File: src/rtl/operand_entry.sv
// Keypad operand-capture engine: collects decimal operands digit by digit,
// converts each to saturating binary with fixed latency and presents a bundle.
module operand_entry #(
  parameter int         MAX_DIGITS = 4,
  parameter int         N_OPERANDS = 2,
  parameter int         WIDTH      = 16,
  parameter logic [3:0] KEY_ENTER  = 4'hB,
  parameter logic [3:0] KEY_DELETE = 4'hC
) (
  input  logic                            clk,
  input  logic                            rst,
  input  logic [3:0]                      key,
  input  logic                            key_valid,
  input  logic                            ack,
  output logic [4*MAX_DIGITS-1:0]         disp_bcd,
  output logic [$clog2(MAX_DIGITS+1)-1:0] disp_count,
  output logic [$clog2(N_OPERANDS):0]     op_idx,
  output logic [N_OPERANDS*WIDTH-1:0]     operands,
  output logic [N_OPERANDS-1:0]           op_ovf,
  output logic                            ops_valid,
  output logic                            busy,
  output logic                            key_drop
);

  localparam int CNT_W = $clog2(MAX_DIGITS+1);
  localparam int IDX_W = $clog2(N_OPERANDS)+1;
  localparam int BCD_W = 4*MAX_DIGITS;
  localparam int ACC_W = WIDTH+4;

  typedef enum logic [1:0] {ENTRY, CONVERT, DONE} state_e;

  state_e                    state_q, state_d;
  logic [BCD_W-1:0]          bcd_q, bcd_d;
  logic [CNT_W-1:0]          count_q, count_d;
  logic [CNT_W-1:0]          slot_q, slot_d;
  logic [IDX_W-1:0]          idx_q, idx_d;
  logic [N_OPERANDS*WIDTH-1:0] ops_q, ops_d;
  logic [N_OPERANDS-1:0]     ovf_q, ovf_d;
  logic [WIDTH-1:0]          acc_q, acc_d;
  logic                      sat_q, sat_d;
  logic                      busy_q, busy_d;
  logic                      valid_q, valid_d;
  logic                      drop_q, drop_d;

  logic [3:0]                digit;
  logic [BCD_W-1:0]          key_ext;
  logic [ACC_W-1:0]          horner;
  logic                      step_ovf;
  logic                      last_slot;
  logic                      last_op;

  // Digit for the current Horner slot, most significant slot first.
  always_comb begin
    digit = '0;
    for (int i = 0; i < MAX_DIGITS; i++) begin
      if (slot_q == CNT_W'(i)) digit = bcd_q[4*(MAX_DIGITS-1-i) +: 4];
    end
  end

  // acc*10+9 never exceeds WIDTH+4 bits because acc is clamped each step.
  assign horner    = ACC_W'(acc_q) * ACC_W'(10) + ACC_W'(digit);
  assign step_ovf  = horner > ACC_W'({WIDTH{1'b1}});
  assign last_slot = slot_q == CNT_W'(MAX_DIGITS-1);
  assign last_op   = idx_q == IDX_W'(N_OPERANDS-1);

  always_comb begin
    state_d = state_q;
    bcd_d   = bcd_q;
    count_d = count_q;
    slot_d  = slot_q;
    idx_d   = idx_q;
    ops_d   = ops_q;
    ovf_d   = ovf_q;
    acc_d   = acc_q;
    sat_d   = sat_q;
    busy_d  = busy_q;
    valid_d = valid_q;
    drop_d  = 1'b0;
    key_ext = '0;
    key_ext[3:0] = key;

    case (state_q)
      ENTRY: begin
        if (key_valid) begin
          if (key == KEY_ENTER) begin
            state_d = CONVERT;
            busy_d  = 1'b1;
            slot_d  = '0;
            acc_d   = '0;
            sat_d   = 1'b0;
          end else if (key == KEY_DELETE) begin
            if (count_q != '0) begin
              bcd_d   = bcd_q >> 4;
              count_d = count_q - CNT_W'(1);
            end else begin
              drop_d = 1'b1;
            end
          end else if (key <= 4'd9) begin
            if (count_q != CNT_W'(MAX_DIGITS)) begin
              bcd_d   = (bcd_q << 4) | key_ext;
              count_d = count_q + CNT_W'(1);
            end else begin
              drop_d = 1'b1;
            end
          end else begin
            drop_d = 1'b1;
          end
        end
      end

      CONVERT: begin
        drop_d = key_valid;
        acc_d  = step_ovf ? {WIDTH{1'b1}} : horner[WIDTH-1:0];
        sat_d  = sat_q | step_ovf;
        slot_d = slot_q + CNT_W'(1);
        if (last_slot) begin
          for (int i = 0; i < N_OPERANDS; i++) begin
            if (idx_q == IDX_W'(i)) begin
              ops_d[i*WIDTH +: WIDTH] = acc_d;
              ovf_d[i]                = sat_d;
            end
          end
          bcd_d   = '0;
          count_d = '0;
          busy_d  = 1'b0;
          idx_d   = idx_q + IDX_W'(1);
          if (last_op) begin
            state_d = DONE;
            valid_d = 1'b1;
          end else begin
            state_d = ENTRY;
          end
        end
      end

      DONE: begin
        // ack and an enter strobe together are one release, never a drop.
        if (ack || (key_valid && key == KEY_ENTER)) begin
          ops_d   = '0;
          ovf_d   = '0;
          idx_d   = '0;
          valid_d = 1'b0;
          state_d = ENTRY;
        end else if (key_valid) begin
          drop_d = 1'b1;
        end
      end

      default: state_d = ENTRY;
    endcase
  end

  always_ff @(posedge clk or negedge rst) begin
    if (!rst) begin
      state_q <= ENTRY;
      bcd_q   <= '0;
      count_q <= '0;
      slot_q  <= '0;
      idx_q   <= '0;
      ops_q   <= '0;
      ovf_q   <= '0;
      acc_q   <= '0;
      sat_q   <= 1'b0;
      busy_q  <= 1'b0;
      valid_q <= 1'b0;
      drop_q  <= 1'b0;
    end else begin
      state_q <= state_d;
      bcd_q   <= bcd_d;
      count_q <= count_d;
      slot_q  <= slot_d;
      idx_q   <= idx_d;
      ops_q   <= ops_d;
      ovf_q   <= ovf_d;
      acc_q   <= acc_d;
      sat_q   <= sat_d;
      busy_q  <= busy_d;
      valid_q <= valid_d;
      drop_q  <= drop_d;
    end
  end

  assign disp_bcd   = bcd_q;
  assign disp_count = count_q;
  assign op_idx     = idx_q;
  assign operands   = ops_q;
  assign op_ovf     = ovf_q;
  assign ops_valid  = valid_q;
  assign busy       = busy_q;
  assign key_drop   = drop_q;

endmodule

File: config.mk
export PLATFORM = asap7
export DESIGN_NAME = operand_entry
export DESIGN_NICKNAME = d
export VERILOG_FILES = /design/src/rtl/operand_entry.sv
export SDC_FILE = /design/constraint.sdc
export NUM_CORES = 1
export LEC_CHECK = 0
export ABC_AREA = 1
export BUFFER_PORTS_ARGS = -buffer_cell BUFx2_ASAP7_75t_R
export CAP_MARGIN = 15
export CORE_ASPECT_RATIO = 1.25
export CORE_UTILIZATION = 30
export CORNER = BC
export DETAILED_ROUTE_END_ITERATION = 16
export SKIP_LAST_GASP = 1
export SYNTH_ARGS = -nofsm -noshare
export SYNTH_HDL_FRONTEND = slang
export SYNTH_SLANG_ARGS = --single-unit
File: constraint.sdc
# times in ps, capacitances in fF
create_clock -name clk -period 755 [get_ports clk]
set_clock_uncertainty 20 [all_clocks]
set_input_delay 226.5 -clock clk [delete_from_list [all_inputs] [get_ports clk]]
set_output_delay 226.5 -clock clk [all_outputs]
set_load 10 [all_outputs]
## After elaboration in Yosys (flattened, before gate mapping)

Index checks and enable logic that the tools add are counted.
Widths: inputs -> output; s select.

| storage, ports and cells | value |
|---|---|
| input port bits | 8 |
| bits in registers | 80 |

| cells by class | value |
|---|---|
| $mul | 1 |
| $add $sub $neg | 5 |
| $lt $le $gt $ge | 2 |
| multiplexer cells | 64 |
| bitwise gates (word level) | 2 |
| equal/unequal tests | 19 |
| reduce and logical (&&, ||, !) cells | 15 |

Operators with widths:

| cell | count |
|---|---|
| $mux 16 | 12 |
| $mux 32 | 2 |
| $pmux 16 s2 | 2 |
| $pmux 32 s2 | 1 |
| $mux 3 | 9 |
| $add 20x4->20 | 1 |
| $gt 20x16->1 const B | 1 |
| $mul 16x3->19 const B | 1 |
| $mux 1 | 18 |
| $mux 4 | 4 |
| $or 16x4->16 | 1 |
| $reduce_and 4->1 | 4 |
| $mux 2 | 7 |
| $ne 2x2->1 const B | 7 |
| $ne 3x3->1 const B | 4 |
| $pmux 3 s2 | 2 |
| $eq 4x4->1 const B | 2 |
| $pmux 2 s2 | 2 |
| $reduce_and 7->1 | 1 |
| $add 3x1->3 const B | 2 |
| $eq 3x2->1 const B | 2 |
| $pmux 1 s2 | 3 |
| $pmux 2 s3 | 1 |
| $reduce_and 3->1 | 2 |
| 14 further kinds | 17 |

## Longest topological paths before layout

Gate-level depths: netlist (run 1).

| depth | value |
|---|---|
| depth after elaboration | 11 |
| mapped depth | 17 |

## Worst setup path after synthesis (run 1)

OpenSTA, ideal clock, no wires.

| timing path | value |
|---|---|
| path type | input to register |
| from | in key[1] |
| to | reg bcd_q[8] (netlist: disp_bcd[8]) |
| arrival | 414.5 ps |
| buffers on the path | 2 |
| required time | 720.2 ps |
| cell stages on the path | 10 |
| path slack | 305.6 ps |
| cell sequence | INVx1 AND4x1 XOR2x2 INVx1 AO32x1 NAND2x1 NAND2x1 BUFx2 BUFx2 AO21x1 |

| on the way | value |
|---|---|
| word-level cells in the longest chain between the ends | 5 |
| elaborated cells on any way between the ends | 12 |
| classes of those cells | order compare (1); eq/ne (6); mux (4); reduce/logical (1) |

RTL lines:

| element | RTL line | RTL |
|---|---|---|
| from (decl) | 12 | `input logic [3:0] key,` |
| branches (longest 5 deep; another with $le 4x4->1) | - |  |
| to (signal assigned) | 156 | `bcd_q <= '0;` |
| to (signal assigned) | 169 | `bcd_q <= bcd_d;` |
| to (decl) | 33 | `logic [BCD_W-1:0] bcd_q, bcd_d;` |

Parallel ways; which one is timed is not known. The select of a mux whose other input is x is not followed.
A chain may end at the register's enable or synchronous reset.

## Final worst setup path (run 1)

| timing path | value |
|---|---|
| from | in key[1] |
| to | reg count_q[2] (netlist: disp_count[2]) |

| on the way | value |
|---|---|
| word-level cells in the longest chain between the ends | 5 |
| elaborated cells on any way between the ends | 12 |
| classes of those cells | order compare (1); eq/ne (6); mux (4); reduce/logical (1) |

RTL lines:

| element | RTL line | RTL |
|---|---|---|
| branches (longest 5 deep; another with $le 4x4->1) | - |  |
| to (signal assigned) | 170 | `count_q <= count_d;` |
| to (decl) | 34 | `logic [CNT_W-1:0] count_q, count_d;` |

Parallel ways; which one is timed is not known. The select of a mux whose other input is x is not followed.

==> results of run 1 <==
==> area by class of cell <==
type                       instances  share of cell area (%)
tie                               80                    3.50
tap                              140                    4.09
inverter                         113                    5.14
multi-input combinational        442                    49.3
timing repair buffer              72                    5.73
clock inverter                     3                   0.263
sequential                        80                    30.3
clock buffer                      13                    1.63
==> layout by cell type (no fill, tap or decap), types with 3 or more instances in the layout <==
cell type	count
NOR2x1	66
AO21x1	40
DFFASRHQNx1	80
AND4x1	4
BUFx12	3
AND2x2	18
AO32x1	4
INVx4	5
OAI21x1	91
AND3x1	21
BUFx4	9
BUFx2	66
AO22x1	5
XOR2x2	31
TIEHIx1	80
BUFx3	5
XOR2x1	6
NAND2x2	9
NAND2x1	53
OA21x2	10
INVx1	104
INVx2	7
XNOR2x2	14
NOR2x2	8
AOI21x1	39
FAx1	3
NAND3x1	4
==> flip-flops by register name (all words and copies together) (netlist names) <==
signal / flops
op_ovf: 2
operands: 32
state_q: 2
sat_q: 1
slot_q: 3
disp_count: 3
key_drop: 1
acc_q: 16
disp_bcd: 16
op_idx: 2
ops_valid: 1
busy: 1
==> worst reg2reg max path: cells and delay by family, from the launching register on <==
family          cells  stage delay [ps]
flops               1               62
simple gates        3               52
buf+inv             3              149
compound gates      3              127
==> synthesized netlist by cell type, types with 3 or more instances <==
cell type	n
XOR2x1	6
AO32x1	4
NOR2x1	66
AO22x1	5
AND2x2	18
AND4x1	4
XOR2x2	31
AND3x1	21
INVx1	104
NAND2x2	9
FAx1	3
OAI21x1	91
XNOR2x2	14
BUFx3	6
AOI21x1	39
AO21x1	40
BUFx2	18
INVx2	7
OA21x2	10
NAND3x1	4
NAND2x1	53
NOR2x2	8
DFFASRHQNx1	80
BUFx6f	11
==> routing by layer <==
metal | GRT usage [%] | up-vias | part of all wire (%)
M1 | - | 2283 | -
M7 | 0 | - | 0
M4 | 1.76 | 33 | 6.6
M5 | 1.16 | 0 | 1.8
M2 | 11.7 | 3229 | 37
M6 | 0 | 0 | 0
M3 | 12.2 | 229 | 55
==> metrics by stage <==
| stage | cell area (sq um) | instances | hold WS [ps] | worst slack [ps] | utilization [%] |
|---|---|---|---|---|---|
| floorplan | 92.2 | 752 | 16.9 | 306 | - |
| global placement | 97.5 | 925 | 18.3 | 190 | 33.6 |
| detailed placement | 98.0 | 927 | 18.4 | 185 | 33.8 |
| CTS | 99.9 | 943 | 18.5 | 238 | 34.5 |
| global route | 99.9 | 943 | 20.0 | 224 | 34.5 |
| finish | 99.9 | 943 | 18.2 | 231 | 34.5 |
==> kinds of logic after synthesis <==
group,Yosys count
flip-flops,80
other,1
adder cells (fa/ha/maj),3
XOR/XNOR,52
buffers and inverters,150
AO/OA/AOI/OAI,196
AND/OR/NAND/NOR,191
==> worst paths after layout <==
check                                endpoint  slack, ps  cells past startpoint
worst min-delay path              disp_bcd[7]         18                      1
min in group asynchronous        disp_bcd[12]        163                      1
worst max-delay path            disp_count[2]        231                     11
worst max register to register    operands[5]        332                      9
max in group asynchronous        operands[30]        445                      2
worst min register to register    disp_bcd[7]         18                      1
==> summary.txt, run 1 <==
Run status
  • Status: complete, no violations

Timing
  • # setup viols final: 0
  • Final hold viol count: 0
  • Post-layout min period: 524 ps
  • Worst slew margin: 39.6%
  • Max Freq: 1910 MHz
  • Tcrit/Tclk final: between 60 and 70%
  • RSZ-0062 raised after global routing: no
  • Total negative slack: 0 ps
  • Tightest Pin Transition: 193 ps
  • Max-slew violations: 0

Floorplan
  • Die height: 21.2 microns
  • Core Region: just under 300 sq um
  • Starting density of the core: 30.6%
  • Core Rows: 70
  • Die ar.: 369 sq um
  • Die width: 17.4 microns
  • Top Ports: 66

Worst setup path
  • Critical path's slowest cell: NAND2x1
  • Worst reg2reg path startpoint: state_q[0]
  • Crit path max-delay family: simple AND/OR/NAND/NOR gates
  • Critical Path Max Stage Delay: approximately 55 ps
  • Buf+Inv Stages, Crit Path: 4
  • Req. time, crit path: 778 ps
  • Crit-path cells: BUFx2, INVx1, AND4x1, XOR2x2, INVx1, AO32x1, NAND2x1, NAND2x1, INVx1, OA211x2, AO21x1
  • Critical Path AT: between 500 and 600 ps
  • Setup crit end kind: register
  • Crit path top cell by count: INVx1
  • Kind of critical path: in2reg
  • Worst-path maximum fanout: 20
  • CP Launch Type: primary input
  • Crit path from: key[1]

CTS
  • CTS clk-pin slew, worst paths: 20 ps
  • Post-CTS setup buffer count: 0
  • TritonCTS clock tree: built
  • CTS Buffer Depth: 2
  • CTS root buffer: BUFx4
  • CTS resizes: 0
  • Max H-tree Level: 3
  • CTS hold repair buffers: 0
  • Worst skew pair latency: 49 ps
  • CTS sink count: 80
  • Total CTS buffers: 9

Synthesis
  • Synth Warn #: 1
  • Top cell type's share of synthesized area: between 30% and 40%
  • XOR/XNOR Fraction of Synth Area: 9.52%
  • Synth area leaders: DFFASRHQNx1 34%, OAI21x1 12%, NOR2x1 6.5%
  • Post-synthesis simple-gate area fraction: between 20% and 30%
  • Share of the yosys chip area belonging to registers: 34.2%
  • Mapped cell area: a little under 90 sq um
  • Leading area contributor after synthesis: DFFASRHQNx1
  • Adder-cell area share of the yosys netlist: 0.690%
  • Post-synth ARST share: 100%
  • Most used flip-flop cell after synthesis: DFFASRHQNx1
  • Syn Inst Count: roughly 670
  • Main combinational cell family by area after synthesis: compound AO/OA/AOI/OAI gates
  • Compound-Gate Fraction of Synth Area: 24.6%
  • Synthesized flop and latch total: 80
  • Post-synthesis cell type count: 39
  • Mean Syn Cell Area: 0.132 sq um

Detailed routing
  • WL/cell: 1.75 microns
  • Detail Route M4 WL: 109 microns
  • DR pass1 iterations: 4
  • DRT Wirelength: 1650 microns
  • Vias per Instance: just over 6
  • M2 WL: 607 microns
  • Total number of vias: between 5000 and 6000
  • DR iter-0 viols: 72
  • M3 routed WL: between 800 and 900 microns
  • Routed Antenna Nets: 0
  • DRC Markers: 0

Cells and area
  • Share of layout cells above drive strength 1: about a quarter
  • Ant diodes: 0
  • Synthesis-to-finish area growth: 12.7%
  • Area used by multi-input combinational logic: 49.3 sq um
  • Fillers: 1403
  • Sequential cell area: 30.3 sq um
  • Final net count: 809

Place
  • IO buf count: 65
  • Hpwl dp: roughly 1300 microns
  • Routability cong.: around 0.55

Global route
  • Grt ovf: 0
  • Total GRT Usage: 5.57%
  • Largest net degree at the start of global routing: 51
  • Vias in the first global route: 5407
  • Global-route wire length before repair: between 2000 and 3000 microns

Flow run
  • Number of max-cap violations: 0

Hold path
  • Worst Hold Class: reg2reg
  • Hold_sp: disp_bcd[7]
Power of run 1 is left out: the tool's default activity adds up to more than one toggle a clock period on the data nets, which glitch-free logic cannot reach.
==> run 2, diff against run 1 <==
==> constraint.sdc (replaced) <==
# times in ps, capacitances in fF
create_clock -name clk -period 440 [get_ports clk]
set_clock_uncertainty 20 [all_clocks]
set_input_delay 132 -clock clk [delete_from_list [all_inputs] [get_ports clk]]
set_output_delay 132 -clock clk [all_outputs]
set_load 10 [all_outputs]
==> run 2 against run 1 <==
Critical endpoint is now operands[16]. Hold slack improved by 0.41 ps. Critical path depth rose by 4. First-iteration DRC count rose by 43%. Setup slack got worse by 170 ps.
==> summary.txt, run 2 (same netlist as run 1, synthesis figures left out) <==
Run status
  • Status: complete, no violations

Global route
  • Grt ovf: 0
  • Total GRT Usage: 5.61%
  • Global-route wire length before repair: around 2700 microns
  • Largest net degree at the start of global routing: between 40 and 50
  • Vias in the first global route: 5464

Worst setup path
  • Reg2reg end: operands[16]
  • Req. time, crit path: 455 ps
  • Critical Path AT: 391 ps
  • Worst reg-to-reg path cell count: 15
  • Worst-path maximum fanout: 20
  • CP Launch Type: register
  • Kind of critical path: reg2reg
  • Reg2reg setup slack: 64 ps
  • Worst reg2reg path startpoint: acc_q[2]
  • Setup crit end kind: register

CTS
  • Max H-tree Level: 3
  • CTS resizes: 0
  • Post-CTS setup buffer count: 0
  • TritonCTS clock tree: built
  • Total CTS buffers: 9
  • CTS root buffer: BUFx4
  • CTS Buffer Depth: 2
  • CTS hold repair buffers: 0
  • CTS clk-pin slew, worst paths: a little over 20 ps
  • Worst skew pair latency: 50 ps
  • CTS sink count: 80

Detailed routing
  • DR pass1 iterations: 3
  • DR iter-0 viols: 103
  • Routed Antenna Nets: 0
  • Total number of vias: 5743
  • DRC Markers: 0
  • WL/cell: 1.74 microns
  • DRT Wirelength: 1650 microns
  • Vias per Instance: 6.06

Cells and area
  • Most common cell after layout, fill and taps aside: INVx1
  • Synthesis-to-finish area growth: 12.6%
  • Most frequent cells in the layout: 104 x INVx1, 91 x OAI21x1, 80 x DFFASRHQNx1, 80 x TIEHIx1, 66 x NOR2x1
  • Fillers: 1451
  • Final net count: 813
  • Largest register FFs: 32
  • Share of layout cells above drive strength 1: 24.2%
  • Ant diodes: 0

Flow run
  • Number of max-cap violations: 0

Timing
  • Final hold viol count: 0
  • RSZ-0062 raised after global routing: no
  • Tightest Pin Transition: 169 ps
  • Max Freq: 2660 MHz
  • Worst slew margin: 47.2%
  • Tcrit/Tclk final: 85.5%
  • # setup viols final: 0
  • Post-layout min period: 376 ps
  • Total negative slack: 0 ps
  • Max-slew violations: 0

Floorplan
  • Die ar.: 369 sq um
  • Die height: ~21 microns
  • Core Region: 290 sq um
  • Starting density of the core: between 30% and 40%
  • Core Rows: 70
  • Top Ports: 66
  • Die width: 17.4 microns

Place
  • IO buf count: 65
  • Routability cong.: 0.556
  • Hpwl dp: approximately 1300 microns

Hold path
  • Worst Hold Class: reg2reg
  • Hold path depth: 1
  • Hold worst-path end: disp_bcd[7]
  • Hold_sp: disp_bcd[7]
[run 2: changes by cell type in the layout (fill, tap and decap cells not counted)]
cell     previous run  this run
BUFx8               1         0
BUFx12              3         1
BUFx6f              0         3
INVx5               0         4
BUFx2              66        65
INVx4               5         4
BUFx3               5         8
BUFx16f             1         0
[run 2: final cells by class]
type	instances	area, sq um	share of cell area, %
clock inverter	6	0.583	0.584
multi-input combinational	442	49.3	49.3
clock buffer	10	1.15	1.15
tie	80	3.50	3.50
timing repair buffer	76	5.88	5.88
tap	140	4.08	4.09
sequential	80	30.3	30.4
inverter	113	5.13	5.14
[run 2: per-stage QoR]
stage	util (%)	setup WS (ps)	cells	area, sq um	hold slack [ps]
2_1_floorplan	-	85.1	752	92.2	16.9
3_3_place_gp	33.9	60.6	931	98.2	18.1
3_5_place_dp	33.9	58.6	931	98.2	18.6
4_1_cts	34.5	63.1	947	99.9	18.7
5_1_grt	34.5	48.0	947	99.9	20.4
6_report	34.5	64.0	947	99.9	18.6
[run 2: how the worst max path moves through the flow]
stage / depth (start not counted) / end / start
6_report: 15 / operands[16] / acc_q[2]
5_1_grt: 15 / operands[16] / acc_q[2]
4_1_cts: 15 / operands[16] / acc_q[2]
3_5_place_dp: 11 / disp_bcd[15] / key[1]
3_3_place_gp: 11 / disp_bcd[15] / key[1]
2_1_floorplan: 10 / disp_bcd[8] / key[1]
[run 2: critical path, stage by stage (launching register included)]
cell and delay (ps):
DFFASRHQNx1 68, NOR2x1 24, INVx1 12, NOR2x1 15, FAx1 29, AOI21x1 15, AND2x2 20, OAI21x1 12
XOR2x2 32, NAND2x2 12, NOR2x2 11, NAND3x1 8, OAI21x1 11, BUFx3 34, OAI21x1 17, OAI21x1 11
[run 2: routing by layer]
layer | vias to the layer above | wire (microns) | GRT usage [%]
M1 | 2289 | - | -
M2 | 3203 | 604 | 11.8
M3 | 213 | 908 | 12.3
M4 | 38 | 104 | 1.70
M5 | 0 | 35 | 1.34
M6 | 0 | 0 | 0
M7 | - | 0 | 0
Power of run 2 is left out for the same reason.
==> run 3, diff against run 2 <==
--- a/config.mk
+++ b/config.mk
@@ -9,6 +9,7 @@
 export BUFFER_PORTS_ARGS = -buffer_cell BUFx2_ASAP7_75t_R
 export CAP_MARGIN = 15
 export CORE_ASPECT_RATIO = 1.25
+export CORE_MARGIN = 0.5
 export CORE_UTILIZATION = 30
 export CORNER = BC
 export DETAILED_ROUTE_END_ITERATION = 16
==> constraint.sdc (replaced) <==
# times in ps, capacitances in fF
create_clock -name clk -period 440 [get_ports clk]
set_clock_uncertainty 20 [all_clocks]
set_input_delay 44 -clock clk [delete_from_list [all_inputs] [get_ports clk]]
set_output_delay 44 -clock clk [all_outputs]
set_load 10 [all_outputs]
==> run 3 against run 2 <==
The flow now finishes with violations (negative hold slack). Sequential cell count is the same. Cell count is 0.53% higher. Non-clock buffer count grew 3. Register-to-register slack improved by 4 ps. Global-route usage grew 0.72 points. First-iteration DRC count increased by 5.8%. Utilization down 0.38 points. Die area is 10% lower.
==> summary.txt, run 3 (same netlist as run 1, synthesis figures left out) <==
Hold path
  • Worst Hold Class: in2async

Cells and area
  • Share of layout cells above drive strength 1: 24.4%
  • Most common cell after layout, fill and taps aside: INVx1
  • Fillers: 1450
  • Final net count: 816
  • Post-route insts no fill: 952
  • Most frequent cells in the layout: 104 x INVx1, 91 x OAI21x1, 80 x DFFASRHQNx1, 80 x TIEHIx1, 72 x BUFx2
  • Synthesis-to-finish area growth: 13.0%
  • Largest register FFs: 32
  • Ant diodes: 0

Timing
  • Post-layout min period: 371 ps
  • Worst setup margin: 68.5 ps
  • Worst slew margin: 27.9%
  • Max-slew violations: 0
  • RSZ-0062 raised after global routing: no
  • Final hold viol count: 2
  • Total negative slack: 0 ps
  • # setup viols final: 0
  • Tightest Pin Transition: 231 ps
  • Max Freq: around 2700 MHz
  • Tcrit/Tclk final: 84.4%
  • Hold slack final: -3.36 ps

Floorplan
  • Die width: ~16 microns
  • Die ar.: about 330 sq um
  • Core Region: 294 sq um
  • Core Rows: between 70 and 80
  • Die height: 20.2 microns
  • Starting density of the core: 30.2%
  • Top Ports: 66

CTS
  • CTS sink count: 80
  • CTS Buffer Depth: 2
  • Worst skew pair latency: 48 ps
  • Total CTS buffers: 9
  • TritonCTS clock tree: built
  • CTS root buffer: BUFx4
  • CTS clk-pin slew, worst paths: roughly 20 ps
  • Post-CTS setup buffer count: 0
  • Max H-tree Level: 3

Worst setup path
  • Worst reg-to-reg path cell count: 15
  • Worst-path maximum fanout: 34
  • Critical Path AT: 384 ps
  • Worst reg2reg path startpoint: acc_q[2]
  • Kind of critical path: reg2reg
  • Reg2reg end: operands[17]
  • CP Launch Type: register
  • Reg2reg setup slack: 69 ps
  • Req. time, crit path: 453 ps
  • Setup crit end kind: register

Global route
  • Total GRT Usage: 6.33%
  • Grt ovf: 0
  • Largest net degree at the start of global routing: 59
  • Vias in the first global route: about 5500
  • Global-route wire length before repair: approximately 2700 microns

Detailed routing
  • Top Layer Used: M5
  • WL/cell: 1.71 microns
  • DR iter-0 viols: 109
  • DRT Wirelength: 1630 microns
  • Total number of vias: 5748
  • M2 WL: between 500 and 600 microns
  • DRC Markers: 0
  • DR pass1 iterations: 3
  • Vias per Instance: approximately 6
  • Detail Route M4 WL: between 80 and 90 microns
  • M3 routed WL: 915 microns
  • Routed Antenna Nets: 0

Place
  • Dpl ws: 75.9 ps
  • Hpwl dp: 1300 microns
  • IO buf count: 65
  • Routability cong.: about 0.56
  • Placed instance count: 931

Run status
  • Failing checks: negative hold slack
  • Status: complete, but fails checks

Flow run
  • Number of max-cap violations: 0
## run 3: worst max path at each step
stage	startpoint	endpoint	slack, ps	depth (start not counted)
6_report	acc_q[2]	operands[17]	69	15
5_1_grt	acc_q[2]	operands[19]	53	15
4_1_cts	acc_q[2]	operands[18]	74	15
3_5_place_dp	acc_q[2]	operands[18]	76	15
3_3_place_gp	acc_q[2]	operands[16]	80	15
2_1_floorplan	acc_q[1]	operands[18]	97	15
## run 3: cell type report
class | count | area, sq um | area share [%]
Multi-Input combinational cell | 442 | 49.3 | 49.1
Sequential cell | 80 | 30.3 | 30.3
Timing Repair Buffer | 79 | 6.07 | 6.05
Inverter | 113 | 5.13 | 5.12
Tap cell | 142 | 4.14 | 4.13
Tie cell | 80 | 3.50 | 3.49
Clock buffer | 13 | 1.53 | 1.53
Clock inverter | 3 | 0.277 | 0.276
## run 3: critical path: stages (launching register included)
cell,delay (ps)
DFFASRHQNx1,68
NOR2x1,24
INVx1,12
NOR2x1,16
FAx1,28
AOI21x1,15
AND2x2,19
OAI21x1,12
XOR2x2,31
NAND2x2,11
NOR2x2,11
NAND3x1,8
OAI21x1,11
BUFx6f,25
OAI21x1,17
OAI21x1,11
## run 3: per-layer routing
layer	global-route usage [%]	vias up
M3	14.0	196
M5	1.23	0
M1	-	2297
M4	1.72	37
M2	13.6	3218
M7	0	-
M6	0	0
## run 3: timing repair
item / CTS / global route
hold buffers: 5 / 0
hold endpoints to repair: 4 / 0
gates resized for setup: 0 / 0
## run 3: through the flow
step           util [%]  area (sq um)
2_1_floorplan         -          92.2
3_3_place_gp       33.4          98.1
3_5_place_dp       33.4          98.1
4_1_cts            34.1           100
5_1_grt            34.1           100
6_report           34.1           100
Power of run 3 is left out for the same reason.
